$ cat src/rtl/seg7_scan_driver_if.sv
// -----------------------------------------------------------------------------
// seg7_scan_driver_if
// Bundle between a controller and the seven-segment scan driver.
//   master : drives ena, load, value, dp_mask, blank_lz, brightness;
//            observes seg, dp, an, frame_tick
//   slave  : the scan driver (opposite directions)
// value packs one hex nibble per digit, value[3:0] = digit 0 (rightmost).
// -----------------------------------------------------------------------------
interface seg7_scan_driver_if #(
  parameter int N_DIGITS = 4
);
  logic                  ena;
  logic                  load;
  logic [4*N_DIGITS-1:0] value;
  logic [N_DIGITS-1:0]   dp_mask;
  logic                  blank_lz;
  logic [3:0]            brightness;

  logic [6:0]            seg;
  logic                  dp;
  logic [N_DIGITS-1:0]   an;
  logic                  frame_tick;

  modport master (
    output ena, load, value, dp_mask, blank_lz, brightness,
    input  seg, dp, an, frame_tick
  );

  modport slave (
    input  ena, load, value, dp_mask, blank_lz, brightness,
    output seg, dp, an, frame_tick
  );
endinterface

$ cat src/rtl/seg7_scan_driver.sv
// -----------------------------------------------------------------------------
// seg7_scan_driver
// Time-multiplexed driver for N_DIGITS hex digits with per-digit decimal
// points, leading-zero blanking and 16-level PWM brightness.
//
// Ports:
//   clk    : system clock
//   rst_n  : asynchronous active-low reset
//   bus    : seg7_scan_driver_if.slave
//            ena        display enable (0 blanks anodes, scan keeps running)
//            load       one-cycle strobe capturing value/dp_mask/blank_lz
//            value      hex nibbles, value[3:0] = digit 0
//            dp_mask    decimal point enable per digit
//            blank_lz   leading-zero blanking enable
//            brightness PWM duty, (brightness+1)/16 of each digit slot
//            seg        segments {g,f,e,d,c,b,a}
//            dp         decimal point
//            an         one-hot digit enable
//            frame_tick one-cycle pulse in the cycle the digit index wraps
//
// Scan timing: prescaler 0..PRESCALE-1 -> sub-tick 0..15 -> digit index
// 0..N_DIGITS-1. Loads are parked in a pending copy and moved to the display
// copy only when the index wraps, so a frame never mixes old and new data.
// -----------------------------------------------------------------------------
module seg7_scan_driver #(
  parameter int N_DIGITS       = 4,
  parameter int PRESCALE       = 1000,
  parameter bit SEG_ACTIVE_LOW = 1'b1,
  parameter bit AN_ACTIVE_LOW  = 1'b1
) (
  input  logic              clk,
  input  logic              rst_n,
  seg7_scan_driver_if.slave bus
);

  localparam int PW = (PRESCALE > 1) ? $clog2(PRESCALE) : 1;
  localparam int IW = (N_DIGITS > 1) ? $clog2(N_DIGITS) : 1;
  localparam int VW = 4 * N_DIGITS;

  localparam logic [PW-1:0] PRESC_LAST = PW'(PRESCALE - 1);
  localparam logic [IW-1:0] IDX_LAST   = IW'(N_DIGITS - 1);

  function automatic logic [6:0] hex_to_seg(input logic [3:0] nib);
    logic [6:0] s;
    case (nib)
      4'h0:    s = 7'h3F;
      4'h1:    s = 7'h06;
      4'h2:    s = 7'h5B;
      4'h3:    s = 7'h4F;
      4'h4:    s = 7'h66;
      4'h5:    s = 7'h6D;
      4'h6:    s = 7'h7D;
      4'h7:    s = 7'h07;
      4'h8:    s = 7'h7F;
      4'h9:    s = 7'h6F;
      4'hA:    s = 7'h77;
      4'hB:    s = 7'h7C;
      4'hC:    s = 7'h39;
      4'hD:    s = 7'h5E;
      4'hE:    s = 7'h79;
      default: s = 7'h71;
    endcase
    return s;
  endfunction

  // ---------------------------------------------------------------------------
  // Scan counters
  // ---------------------------------------------------------------------------
  logic [PW-1:0] presc_q, presc_d;
  logic [3:0]    sub_q, sub_d;
  logic [IW-1:0] idx_q, idx_d;
  logic          presc_wrap, sub_wrap, frame_wrap;
  logic          frame_wrap_next;

  always_comb begin
    presc_wrap = (presc_q == PRESC_LAST);
    sub_wrap   = presc_wrap && (sub_q == 4'hF);
    frame_wrap = sub_wrap && (idx_q == IDX_LAST);

    presc_d = presc_wrap ? '0 : presc_q + PW'(1);
    sub_d   = presc_wrap ? sub_q + 4'd1 : sub_q;
    idx_d   = idx_q;
    if (sub_wrap) begin
      idx_d = frame_wrap ? '0 : idx_q + IW'(1);
    end

    // Looking one cycle ahead lets the registered frame_tick sit in the very
    // cycle the index wraps, so a load issued while frame_tick is high lands
    // at that boundary.
    frame_wrap_next = (presc_d == PRESC_LAST) && (sub_d == 4'hF) &&
                      (idx_d == IDX_LAST);
  end

  always_ff @(posedge clk or negedge rst_n) begin
    if (!rst_n) begin
      presc_q <= '0;
      sub_q   <= '0;
      idx_q   <= '0;
    end else begin
      presc_q <= presc_d;
      sub_q   <= sub_d;
      idx_q   <= idx_d;
    end
  end

  // ---------------------------------------------------------------------------
  // Pending / display double buffer
  // ---------------------------------------------------------------------------
  logic [VW-1:0]       pend_value_q, disp_value_q;
  logic [N_DIGITS-1:0] pend_dp_q, disp_dp_q;
  logic                pend_blz_q, disp_blz_q;
  logic                pend_valid_q;

  always_ff @(posedge clk or negedge rst_n) begin
    if (!rst_n) begin
      pend_value_q <= '0;
      pend_dp_q    <= '0;
      pend_blz_q   <= 1'b0;
      pend_valid_q <= 1'b0;
      disp_value_q <= '0;
      disp_dp_q    <= '0;
      disp_blz_q   <= 1'b0;
    end else if (frame_wrap) begin
      pend_valid_q <= 1'b0;
      // A load in the boundary cycle bypasses the pending copy and wins
      // over anything still parked there.
      if (bus.load) begin
        disp_value_q <= bus.value;
        disp_dp_q    <= bus.dp_mask;
        disp_blz_q   <= bus.blank_lz;
      end else if (pend_valid_q) begin
        disp_value_q <= pend_value_q;
        disp_dp_q    <= pend_dp_q;
        disp_blz_q   <= pend_blz_q;
      end
    end else if (bus.load) begin
      pend_value_q <= bus.value;
      pend_dp_q    <= bus.dp_mask;
      pend_blz_q   <= bus.blank_lz;
      pend_valid_q <= 1'b1;
    end
  end

  // ---------------------------------------------------------------------------
  // Leading-zero blanking: walk down from the top digit, a digit is blanked
  // while every nibble from it upwards is zero. Digit 0 always shows.
  // ---------------------------------------------------------------------------
  logic                upper_zero;
  logic [N_DIGITS-1:0] blanked;

  always_comb begin
    upper_zero = 1'b1;
    blanked    = '0;
    for (int d = N_DIGITS - 1; d >= 0; d--) begin
      upper_zero = upper_zero & (disp_value_q[4*d +: 4] == 4'h0);
      if (d != 0) begin
        blanked[d] = disp_blz_q & upper_zero;
      end
    end
  end

  // ---------------------------------------------------------------------------
  // Current digit select and lit decision (active-high)
  // ---------------------------------------------------------------------------
  logic [3:0]          cur_nib;
  logic                cur_dp;
  logic                cur_blank;
  logic [N_DIGITS-1:0] cur_onehot;
  logic                lit;
  logic [6:0]          seg_raw;
  logic                dp_raw;
  logic [N_DIGITS-1:0] an_raw;

  always_comb begin
    cur_nib    = 4'h0;
    cur_dp     = 1'b0;
    cur_blank  = 1'b0;
    cur_onehot = '0;
    for (int d = 0; d < N_DIGITS; d++) begin
      if (idx_q == IW'(d)) begin
        cur_nib       = disp_value_q[4*d +: 4];
        cur_dp        = disp_dp_q[d];
        cur_blank     = blanked[d];
        cur_onehot[d] = 1'b1;
      end
    end

    // brightness is used live so a change takes effect mid-frame.
    lit     = bus.ena && (sub_q <= bus.brightness) && !cur_blank;
    seg_raw = lit ? hex_to_seg(cur_nib) : 7'h00;
    dp_raw  = lit & cur_dp;
    an_raw  = lit ? cur_onehot : '0;
  end

  // ---------------------------------------------------------------------------
  // Output registers; polarity is applied only here.
  // ---------------------------------------------------------------------------
  logic [6:0]          seg_q;
  logic                dp_q;
  logic [N_DIGITS-1:0] an_q;
  logic                frame_tick_q;

  always_ff @(posedge clk or negedge rst_n) begin
    if (!rst_n) begin
      seg_q        <= {7{SEG_ACTIVE_LOW}};
      dp_q         <= SEG_ACTIVE_LOW;
      an_q         <= {N_DIGITS{AN_ACTIVE_LOW}};
      frame_tick_q <= 1'b0;
    end else begin
      seg_q        <= seg_raw ^ {7{SEG_ACTIVE_LOW}};
      dp_q         <= dp_raw ^ SEG_ACTIVE_LOW;
      an_q         <= an_raw ^ {N_DIGITS{AN_ACTIVE_LOW}};
      frame_tick_q <= frame_wrap_next;
    end
  end

  assign bus.seg        = seg_q;
  assign bus.dp         = dp_q;
  assign bus.an         = an_q;
  assign bus.frame_tick = frame_tick_q;

endmodule

$ cat src/flat_wrapper.sv
// flat-port wrapper written by rule: the top's interface ports become plain ports
module seg7_scan_driver_flat 
#(
  parameter int N_DIGITS       = 4,
  parameter int PRESCALE       = 1000,
  parameter bit SEG_ACTIVE_LOW = 1'b1,
  parameter bit AN_ACTIVE_LOW  = 1'b1
)
  (clk, rst_n, bus_ena, bus_load, bus_value, bus_dp_mask, bus_blank_lz, bus_brightness, bus_seg, bus_dp, bus_an, bus_frame_tick);
  seg7_scan_driver_if #(.N_DIGITS(N_DIGITS)) bus_i ();
  input  logic clk;
  input  logic rst_n;
  input wire logic [$bits(bus_i.ena)-1:0] bus_ena;
  input wire logic [$bits(bus_i.load)-1:0] bus_load;
  input wire logic [$bits(bus_i.value)-1:0] bus_value;
  input wire logic [$bits(bus_i.dp_mask)-1:0] bus_dp_mask;
  input wire logic [$bits(bus_i.blank_lz)-1:0] bus_blank_lz;
  input wire logic [$bits(bus_i.brightness)-1:0] bus_brightness;
  output wire logic [$bits(bus_i.seg)-1:0] bus_seg;
  output wire logic [$bits(bus_i.dp)-1:0] bus_dp;
  output wire logic [$bits(bus_i.an)-1:0] bus_an;
  output wire logic [$bits(bus_i.frame_tick)-1:0] bus_frame_tick;
  assign bus_i.ena = bus_ena;
  assign bus_i.load = bus_load;
  assign bus_i.value = bus_value;
  assign bus_i.dp_mask = bus_dp_mask;
  assign bus_i.blank_lz = bus_blank_lz;
  assign bus_i.brightness = bus_brightness;
  assign bus_seg = bus_i.seg;
  assign bus_dp = bus_i.dp;
  assign bus_an = bus_i.an;
  assign bus_frame_tick = bus_i.frame_tick;
  seg7_scan_driver #(.N_DIGITS(N_DIGITS), .PRESCALE(PRESCALE), .SEG_ACTIVE_LOW(SEG_ACTIVE_LOW), .AN_ACTIVE_LOW(AN_ACTIVE_LOW)) u_core (.clk(clk), .rst_n(rst_n), .bus(bus_i));
endmodule
$ cat config.mk
export PLATFORM = asap7
export DESIGN_NAME = seg7_scan_driver_flat
export DESIGN_NICKNAME = d
export VERILOG_FILES = /design/src/rtl/seg7_scan_driver_if.sv /design/src/rtl/seg7_scan_driver.sv /design/src/flat_wrapper.sv
export SDC_FILE = /design/constraint.sdc
export NUM_CORES = 1
export LEC_CHECK = 0
export ABC_AREA = 1
export BUFFER_PORTS_ARGS = -buffer_cell BUFx2_ASAP7_75t_R
export CELL_PAD_IN_SITES_DETAIL_PLACEMENT = 0
export CELL_PAD_IN_SITES_GLOBAL_PLACEMENT = 1
export CORE_MARGIN = 2
export CORE_UTILIZATION = 49
export CORNER = BC
export CTS_BUF_LIST = BUFx8_ASAP7_75t_R
export CTS_CLUSTER_DIAMETER = 15
export CTS_CLUSTER_SIZE = 28
export DETAILED_ROUTE_END_ITERATION = 7
export PLACE_DENSITY_LB_ADDON = 0.1
export SKIP_CTS_REPAIR_TIMING = 1
export SYNTH_ARGS = -nofsm -noshare
export SYNTH_HDL_FRONTEND = slang
export SYNTH_SLANG_ARGS = --single-unit
$ cat constraint.sdc
# times in ps, capacitances in fF
create_clock -name clk -period 240 [get_ports clk]
set_input_delay 48 -clock clk [delete_from_list [all_inputs] [get_ports clk]]
set_output_delay 48 -clock clk [all_outputs]
set_load 10 [all_outputs]
==> results of run 1 <==
[final cells by class]
cell class	count	area (sq um)
Clock buffer	13	2.27
Clock inverter	3	0.175
Timing Repair Buffer	55	4.39
Inverter	98	4.45
Multi-Input combinational cell	272	27.0
Tap cell	80	2.33
Tie cell	72	3.15
Sequential cell	72	27.3
Fill cell	674	47.9
[state kept, by name (all words and copies together), names as in the netlist, 4 cells and up]
name and cells:
u_core.disp_value_q 16, u_core.pend_value_q 16, u_core.presc_q 10, u_core.bus.seg 7
u_core.bus.an 4, u_core.disp_dp_q 4, u_core.pend_dp_q 4, u_core.sub_q 4
[how the worst max path moves through the flow]
stage | endpoint | from
finish | u_core.pend_value_q[4] | u_core.idx_q[0]
global route | u_core.pend_value_q[4] | u_core.idx_q[1]
CTS | u_core.bus.seg[1] | u_core.idx_q[0]
detailed placement | u_core.pend_value_q[4] | u_core.idx_q[0]
global placement | u_core.bus.seg[1] | u_core.idx_q[0]
floorplan | u_core.pend_value_q[10] | u_core.presc_q[5]
[worst reg2reg max path, stage by stage (launching register included)]
cell,delay [ps]
DFFASRHQNx1,62
NOR2x2,32
AND3x1,27
AO21x1,33
BUFx6f,26
NOR2x1,24
AO21x1,13
[layout by cell type, fill, tap and decap left out, types with 2 or more instances in the layout]
cell | Yosys | layout
AND2x2 | 8 | 8
AND3x1 | 5 | 5
AND5x1 | 2 | 2
AO21x1 | 50 | 50
AO22x1 | 3 | 3
AOI21x1 | 10 | 10
AOI22x1 | 3 | 3
BUFx2 | 8 | 41
BUFx3 | 5 | 11
BUFx6f | 2 | 3
BUFx8 | 0 | 13
DFFASRHQNx1 | 72 | 72
INVx1 | 92 | 93
INVx2 | 3 | 4
INVx3 | 1 | 2
INVx4 | 2 | 2
NAND2x1 | 62 | 62
NAND3x1 | 6 | 6
NOR2x1 | 61 | 61
NOR2x2 | 3 | 3
NOR3x1 | 4 | 4
OA21x2 | 29 | 29
OAI21x1 | 11 | 11
TIEHIx1 | 1 | 72
XOR2x2 | 8 | 8
[routing by layer]
metal,track usage,up-vias,wire (um)
M5,0.0232,0,39
M2,0.129,2122,436
M3,0.108,137,471
M6,0,0,0
M4,0.0185,26,70
M1,-,1577,-
M7,0,-,0
[report_power, final]
part	switching (mW)	internal, mW
registers	0.00557	0.324
logic	0.0715	0.0407
clock network	0.163	0.248
total	0.240	0.612
[cell families after synthesis]
kind of cell           Yosys count  share of synthesized area
XOR/XNOR                         9                     0.0239
AND/OR/NAND/NOR                154                      0.240
AO/OA/AOI/OAI                  109                      0.183
buffers and inverters          115                     0.0993
other                            1                   0.000725
flip-flops                      72                      0.452
==> qor.csv, run 1 <==
metric;value;unit
outcome;completed;
placement_rows;40;
cts_htree_levels;3;
total_power;0.852;mW
arrival_time_of_the_worst_setup_path;256;ps
stages_on_worst_setup_path;6;
root_buffer;BUFx8;
area_growth;17.8;%
finish.cell_count_without_fillers;665;
timing.critical_path.buf_inv;1;
diodes;0;
crit_path_start_kind;flop;
tritoncts_num_sinks;72;
vias;3862;
ys_seq_area_frac;0.452;
hold_path_class;in -> async;
yosysTopAreaCell;DFFASRHQNx1;
chipHeight;15.1;um
timing_max_transition_violations_final;0;
pwr_density_cell;12000;nW/um^2
synthMostInstantiatedCell;INVx1;
finalSetupViolations;0;
grt_pass1_wl;1710;um
avgSynthCellArea;0.131;sq um
crit_slowest_cell;DFFASRHQNx1;
tightestPinTransition;92.8;ps
globalplace.congestion;0.562;
synthesis.yosys.warnings;1;
post-synth-top-area-fraction;0.452;
wl_per_cell;1.53;um
synth.top_cells.by_area;DFFASRHQNx1, NAND2x1, NOR2x1, AO21x1, INVx1;
fin_worst_skew;2.19;ps
critPathMostFrequentCell;AO21x1;
criticalPathCategory;reg -> reg;
crit_path_cell_trace;NOR2x2 > AND3x1 > AO21x1 > BUFx6f > NOR2x1 > AO21x1;
grt_setup_unrepaired;no;
place_worst_setup_slack;16.7;ps
syn_inst;460;
first_iter_violations;74;
relSlewSlack;0.710;
max_freq;4350;MHz
vdd.ir_drop.worst;5.51;mV
yosys.cell_types.count;32;
route.antenna.remaining_nets;0;
floorplan.die_area;228;sq um
ys_async_sr_fraction;1.00;
synth-seq-cells;72;
min_period;230;ps
total_leakage_power;36.0;nW
cts_tree;done;
first_pass_iters;2;
dieWidth;15.1;um
dp_hpwl;782;um
finalHoldViolations;0;
grt_pass1_vias;3698;
grt_max_degree;59;
route.detailed.vias_per_inst;5.81;
worst_setup_path_end_kind;flop;
post-route-drc-count;0;
depth_of_the_most_critical_reg_to_reg_path;6;
cts_made_buffers;9;
worst_ep_required_time;266;ps
final_std_cell_area_no_fill;71.1;sq um
core_region_area;119;sq um
max-clock-path-buffers;2;
timing.critical_path.slowest_cell_delay;62;ps
r2r_end;u_core.pend_value_q[4];
mappedNetlistArea;60.3;sq um
totalNegativeSetupSlack;0;ps
path_max_fanout;25;
start_util;0.507;
clkLatencyLatePin;40;ps
clkSlewWorstSetupHoldPaths;12;ps
netlist_top_cells_count;INVx1, DFFASRHQNx1, NAND2x1, NOR2x1, AO21x1;
ios;42;
grt.total_usage;0.0566;
finalCoreUtilization;0.597;
numPortBuffers;41;
cpLargestDelayFamily;simple AND/OR/NAND/NOR gates;
setup_slack;10.1;ps
finalWirelength;1020;um
post_dp_cell_area;68.6;sq um
finalHoldWorstSlack;17.4;ps
grt-ovfl-total;0;
yosys_most_used_dff;DFFASRHQNx1;
period_share;0.958;
finalNetCount;609;
r2r_slack;10;ps
critical_path.reg2reg.startpoint;u_core.idx_q[0];
drv.max_cap_violation_count;0;
layout-drive-gt1-share;0.219;
placed_cells_incl_taps;649;
Note: power is estimated with default switching activity, not from simulation.
==> inputs of run 2 (changes only) <==
--- a/config.mk
+++ b/config.mk
@@ -9,8 +9,9 @@
 export BUFFER_PORTS_ARGS = -buffer_cell BUFx2_ASAP7_75t_R
 export CELL_PAD_IN_SITES_DETAIL_PLACEMENT = 0
 export CELL_PAD_IN_SITES_GLOBAL_PLACEMENT = 1
+export CORE_ASPECT_RATIO = 2
 export CORE_MARGIN = 2
-export CORE_UTILIZATION = 49
+export CORE_UTILIZATION = 47
 export CORNER = BC
 export CTS_BUF_LIST = BUFx8_ASAP7_75t_R
 export CTS_CLUSTER_DIAMETER = 15
==> qor.csv, run 2 (synthesis results as in run 1) <==
metric;value;unit;change
totalNegativeSetupSlack;0;ps;unchanged
dieWidth;12.0;um;-20%
criticalPathCategory;reg -> reg;;
min_period;225;ps;-4.61 ps
final_common_cell;INVx1;;
grt_setup_unrepaired;no;;
vdd.ir_drop.worst;3.34;mV;-39%
crit_path_cell_trace;NOR2x2 > AO21x1 > OAI21x1 > NAND2x1 > NAND2x1 > AND2x2 > OAI21x1 > NAND2x1;;
grt.total_usage;0.0536;;-0.00301
tritoncts_num_sinks;72;;unchanged
root_buffer;BUFx8;;
start_util;0.485;;-0.0218
finish.cell_count_without_fillers;700;;+5.3%
top_regs;u_core.disp_value_q: 16 flops, u_core.pend_value_q: 16 flops, u_core.presc_q: 10 flops;;
crit_slowest_cell;DFFASRHQNx1;;
critical_path.reg2reg.startpoint;u_core.idx_q[0];;
cpLargestDelayFamily;simple AND/OR/NAND/NOR gates;;
path_max_fanout;11;;-56%
drv.max_cap_violation_count;0;;unchanged
clkSlewWorstSetupHoldPaths;14;ps;+2 ps
post-route-drc-count;0;;unchanged
timing_max_transition_violations_final;0;;unchanged
cts_tree;done;;
timing.critical_path.buf_inv;0;;-1
wl_per_cell;1.45;um;-5.5%
worst_ep_required_time;267;ps;about the same
first_iter_violations;72;;-2.7%
power_frac_clock;0.457;;-0.025
total_leakage_power;35.5;nW;-1.3%
max_freq;4440;MHz;+2.0%
finalHoldViolations;0;;unchanged
seq_power_share;0.405;;+0.018
pwr_density_cell;11300;nW/um^2;-5.6%
tightestPinTransition;122;ps;+29.5 ps
grt_pass1_vias;3805;;+2.9%
worst_setup_path_end_kind;flop;;
crit_path_start_kind;flop;;
grt-ovfl-total;0;;unchanged
layout_common_cells;INVx1, DFFASRHQNx1, TIEHIx1;;
r2r_slack;15;ps;+5 ps
floorplan.die_area;240;sq um;+5.5%
internal_power;0.564;mW;-7.9%
worst_hold_path.endpoint;u_core.pend_value_q[10];;
clkLatencyLatePin;41;ps;about the same
grt_max_degree;43;;-27%
total_power;0.812;mW;-4.7%
cts_made_buffers;9;;unchanged
cts_htree_levels;3;;unchanged
power.combinational.fraction;0.138;;+0.006
diodes;0;;unchanged
switching_power;0.248;mW;+3.5%
regArea;27.3;sq um;unchanged
fin_worst_skew;3.28;ps;+1.09 ps
hold_path_class;in -> reg;;
hold_path_startpoint;bus_value[10];;
dp_hpwl;817;um;+4.6%
outcome;completed;;
multiInputGateArea;27.0;sq um;unchanged
critPathMostFrequentCell;NAND2x1;;
power_switching_share;0.306;;+0.0240
r2r_end;u_core.bus.seg[3];;
area_growth;18.9;%;
finalNetCount;608;;-0.16%
placed_cells_incl_taps;684;;+5.4%
depth_of_the_most_critical_reg_to_reg_path;8;;+2
vias;3838;;-0.62%
placement_rows;58;;+45%
core_region_area;124;sq um;+4.5%
min_path_cells;2;;
relSlewSlack;0.618;;-0.0923
finalSetupViolations;0;;unchanged
first_pass_iters;4;;+2
finalCoreUtilization;0.577;;-0.0201
ios;42;;unchanged
finalWirelength;1010;um;-0.49%
globalplace.congestion;0.574;;+2.2%
period_share;0.939;;-0.0192
chipHeight;20.0;um;+33%
arrival_time_of_the_worst_setup_path;252;ps;-4 ps
final.fill_count;762;;+13%
timing.critical_path.slowest_cell_delay;63;ps;about the same
route.detailed.vias_per_inst;5.48;;-5.6%
max-clock-path-buffers;2;;unchanged
layout-drive-gt1-share;0.217;;-0.00134
grt_pass1_wl;1730;um;+1.5%
numPortBuffers;41;;unchanged
route.antenna.remaining_nets;0;;unchanged
[run 2: cell count changes in the layout (fill, tap and decap cells not counted), sizes merged]
cell and delta:
INV +3, BUF -4
[run 2: worst max-delay path by stage]
stage	cells after the start	endpoint	from	slack, ps
2_1_floorplan	9	u_core.pend_value_q[10]	u_core.presc_q[5]	26
3_3_place_gp	8	u_core.bus.seg[3]	u_core.idx_q[0]	21
3_5_place_dp	8	u_core.bus.seg[3]	u_core.idx_q[0]	17
4_1_cts	8	u_core.bus.seg[3]	u_core.idx_q[0]	15
5_1_grt	9	u_core.bus.frame_tick	u_core.presc_q[4]	8
6_report	8	u_core.bus.seg[3]	u_core.idx_q[0]	15
[run 2: cell type report]
| class | instances | area share |
|---|---|---|
| Tie cell | 72 | 0.0439 |
| Inverter | 98 | 0.0620 |
| Clock buffer | 10 | 0.0244 |
| Multi-Input combinational cell | 272 | 0.376 |
| Timing Repair Buffer | 54 | 0.0599 |
| Sequential cell | 72 | 0.380 |
| Tap cell | 116 | 0.0471 |
| Clock inverter | 6 | 0.00589 |
[run 2: worst reg2reg max path, stage delays in order (launching register included)]
cell and delay, ps:
DFFASRHQNx1 63, NOR2x2 33, AO21x1 26, OAI21x1 27, NAND2x1 16, NAND2x1 15
AND2x2 17, OAI21x1 9, NAND2x1 8
[run 2: power groups by stage]
| stage | sequential [mW] | combinational, mW | clock [mW] |
|---|---|---|---|
| detailed placement | 0.336 | 0.112 | 0 |
| global placement | 0.336 | 0.111 | 0 |
| CTS | 0.329 | 0.113 | 0.376 |
| floorplan | 0.335 | 0.0832 | 0 |
| finish | 0.329 | 0.112 | 0.371 |
| global route | 0.329 | 0.119 | 0.391 |
[run 2: routing by layer]
layer / GRT usage / routed length [um] / vias to the layer above
M1: - / - / 1575
M2: 0.107 / 384 / 2131
M3: 0.119 / 549 / 107
M4: 0.0146 / 41 / 25
M5: 0.0188 / 35 / 0
M6: 0 / 0 / 0
M7: 0 / 0 / -
[run 2: stage by stage]
stage,worst slack [ps],instance area (sq um),hold WS [ps]
2_1_floorplan,26.2,63.4,22.2
3_3_place_gp,21.1,69.6,44.2
3_5_place_dp,16.8,69.6,44.9
4_1_cts,15.3,71.7,21.6
5_1_grt,8.04,71.7,20.7
6_report,14.7,71.7,21.3
==> inputs of run 3 (changes only) <==
==> constraint.sdc (replaced) <==
# times in ps, capacitances in fF
create_clock -name clk -period 240 [get_ports clk]
set_input_delay 0 -clock clk [delete_from_list [all_inputs] [get_ports clk]]
set_output_delay 0 -clock clk [all_outputs]
set_load 10 [all_outputs]
==> qor.csv, run 3 (synthesis results as in run 1) <==
metric;value;unit;change
timing_max_transition_violations_final;0;;unchanged
wl_per_cell;1.40;um;-3.1%
globalplace.congestion;0.579;;+0.80%
start_util;0.485;;unchanged
finalNetCount;658;;+8.2%
final_common_cell;BUFx2;;
post-route-drc-count;0;;unchanged
fin_worst_skew;2.89;ps;-0.390 ps
worst_setup_path_end_kind;flop;;
period_share;0.958;;+0.0192
placement_rows;58;;unchanged
r2r_end;u_core.pend_value_q[12];;
cts_htree_levels;3;;unchanged
grt_pass1_wl;1700;um;-1.8%
clkLatencyLatePin;41;ps;about the same
min_period;230;ps;+4.60 ps
tritoncts_num_sinks;72;;unchanged
setup_slack;10.1;ps;-4.60 ps
clkSlewWorstSetupHoldPaths;12;ps;-2 ps
outcome;completed;;
layout-drive-gt1-share;0.281;;+0.0633
area_growth;24.9;%;
layout_common_cells;BUFx2, INVx1, DFFASRHQNx1, TIEHIx1, NAND2x1;;
arrival_time_of_the_worst_setup_path;257;ps;+5 ps
total_leakage_power;37.7;nW;+6.0%
route.antenna.remaining_nets;0;;unchanged
crit_slowest_cell;DFFASRHQNx1;;
depth_of_the_most_critical_reg_to_reg_path;7;;-1
cts_made_buffers;9;;unchanged
dieWidth;12.0;um;unchanged
pwr_density_cell;11000;nW/um^2;-2.6%
drv.max_cap_violation_count;0;;unchanged
first_pass_iters;4;;unchanged
core_region_area;124;sq um;unchanged
placed_cells_incl_taps;682;;-0.29%
relSlewSlack;0.708;;+0.0901
vdd.ir_drop.worst;3.73;mV;+12%
final.fill_count;751;;-1.4%
max-clock-path-buffers;2;;unchanged
crit_path_start_kind;flop;;
root_buffer;BUFx8;;
floorplan.die_area;240;sq um;unchanged
numPortBuffers;41;;unchanged
min_path_cells;5;;+3
finish.cell_count_without_fillers;750;;+7.1%
dp_hpwl;802;um;-1.9%
diodes;0;;unchanged
ios;42;;unchanged
cpLargestDelayFamily;simple AND/OR/NAND/NOR gates;;
top_regs;u_core.disp_value_q: 16 flops, u_core.pend_value_q: 16 flops, u_core.presc_q: 10 flops;;
grt.total_usage;0.0527;;-0.000906
path_max_fanout;42;;+31
critical_path.reg2reg.startpoint;u_core.idx_q[1];;
grt_max_degree;51;;+19%
finalWirelength;1050;um;+3.9%
r2r_slack;10;ps;-5 ps
tightestPinTransition;93.5;ps;-28.8 ps
chipHeight;20.0;um;unchanged
first_iter_violations;94;;+31%
timing.critical_path.buf_inv;2;;+2
worst_hold_path.endpoint;u_core.pend_dp_q[2];;
max_freq;4350;MHz;-2.0%
finalSetupViolations;0;;unchanged
grt_setup_unrepaired;no;;
crit_path_cell_trace;NOR2x2 > AND3x1 > AO21x1 > BUFx6f > NAND2x1 > OA21x2 > BUFx2;;
grt_pass1_vias;3636;;-4.4%
vias;4033;;+5.1%
grt-ovfl-total;0;;unchanged
finalHoldViolations;0;;unchanged
place_worst_setup_slack;19.0;ps;+2.16 ps
cts_tree;done;;
totalNegativeSetupSlack;0;ps;unchanged
route.detailed.vias_per_inst;5.38;;-1.9%
hold_path_startpoint;bus_dp_mask[2];;
timing.critical_path.slowest_cell_delay;63;ps;about the same
worst_ep_required_time;267;ps;about the same
criticalPathCategory;reg -> reg;;
hold_path_class;in -> reg;;
-- run 3: cell count changes in the layout (fill, tap and decap cells not counted) --
cell / before / now
BUFx3: 10 / 8
INVx1: 93 / 92
INVx3: 3 / 2
INVx5: 0 / 1
INVx2: 4 / 7
INVx4: 4 / 2
BUFx2: 41 / 93
-- run 3: metrics by stage --
stage / hold slack (ps) / total power [mW] / utilization / instance area (sq um)
2_1_floorplan: -25.8 / 0.419 / - / 63.4
3_3_place_gp: 18.1 / 0.446 / 0.558 / 69.4
3_5_place_dp: 17.8 / 0.447 / 0.558 / 69.4
4_1_cts: -26.3 / 0.815 / 0.576 / 71.6
5_1_grt: 0.826 / 0.857 / 0.606 / 75.3
6_report: 0.372 / 0.830 / 0.606 / 75.3
-- run 3: layout make-up --
class	count	area (sq um)	area share
Sequential cell	72	27.3	0.362
Multi-Input combinational cell	272	27.0	0.358
Timing Repair Buffer	104	7.92	0.105
Inverter	98	4.45	0.0590
Tap cell	116	3.38	0.0449
Tie cell	72	3.15	0.0418
Clock buffer	10	1.75	0.0232
Clock inverter	6	0.408	0.00542
-- run 3: worst max-delay path by stage --
| stage | from | endpoint | slack (ps) | cells past startpoint |
|---|---|---|---|---|
| after floorplan | u_core.presc_q[5] | u_core.pend_value_q[10] | 26 | 9 |
| after global routing | u_core.idx_q[1] | u_core.pend_value_q[12] | 2 | 7 |
| after detailed placement | u_core.idx_q[0] | u_core.bus.seg[3] | 19 | 8 |
| final | u_core.idx_q[1] | u_core.pend_value_q[12] | 10 | 7 |
| after global placement | u_core.idx_q[0] | u_core.bus.seg[3] | 21 | 8 |
| after CTS | u_core.idx_q[1] | u_core.bus.seg[3] | 17 | 8 |
-- run 3: report_power, final --
| group | leakage (nW) | internal [mW] | switching (mW) |
|---|---|---|---|
| Combinational | 27.9 | 0.0556 | 0.0757 |
| Sequential | 7.97 | 0.324 | 0.00564 |
| Clock | 1.78 | 0.198 | 0.172 |
| Total | 37.7 | 0.577 | 0.253 |
-- run 3: routing by layer --
| layer | part of all wire | wire (um) | vias to the layer above | global-route usage |
|---|---|---|---|---|
| M7 | 0 | 0 | - | 0 |
| M6 | 0 | 0 | 0 | 0 |
| M5 | 0.037 | 39 | 0 | 0.0213 |
| M4 | 0.046 | 48 | 32 | 0.0128 |
| M3 | 0.55 | 581 | 131 | 0.117 |
| M2 | 0.36 | 383 | 2195 | 0.104 |
| M1 | - | - | 1675 | - |
-- run 3: worst reg2reg max path, delay by kind of cell, from the launching register on --
| kind | cells | stage delay, ps |
|---|---|---|
| buffers and inverters | 2 | 36 |
| DFF | 1 | 63 |
| and+or+nand+nor | 3 | 80 |
| AOI/OAI and AO/OA | 2 | 38 |
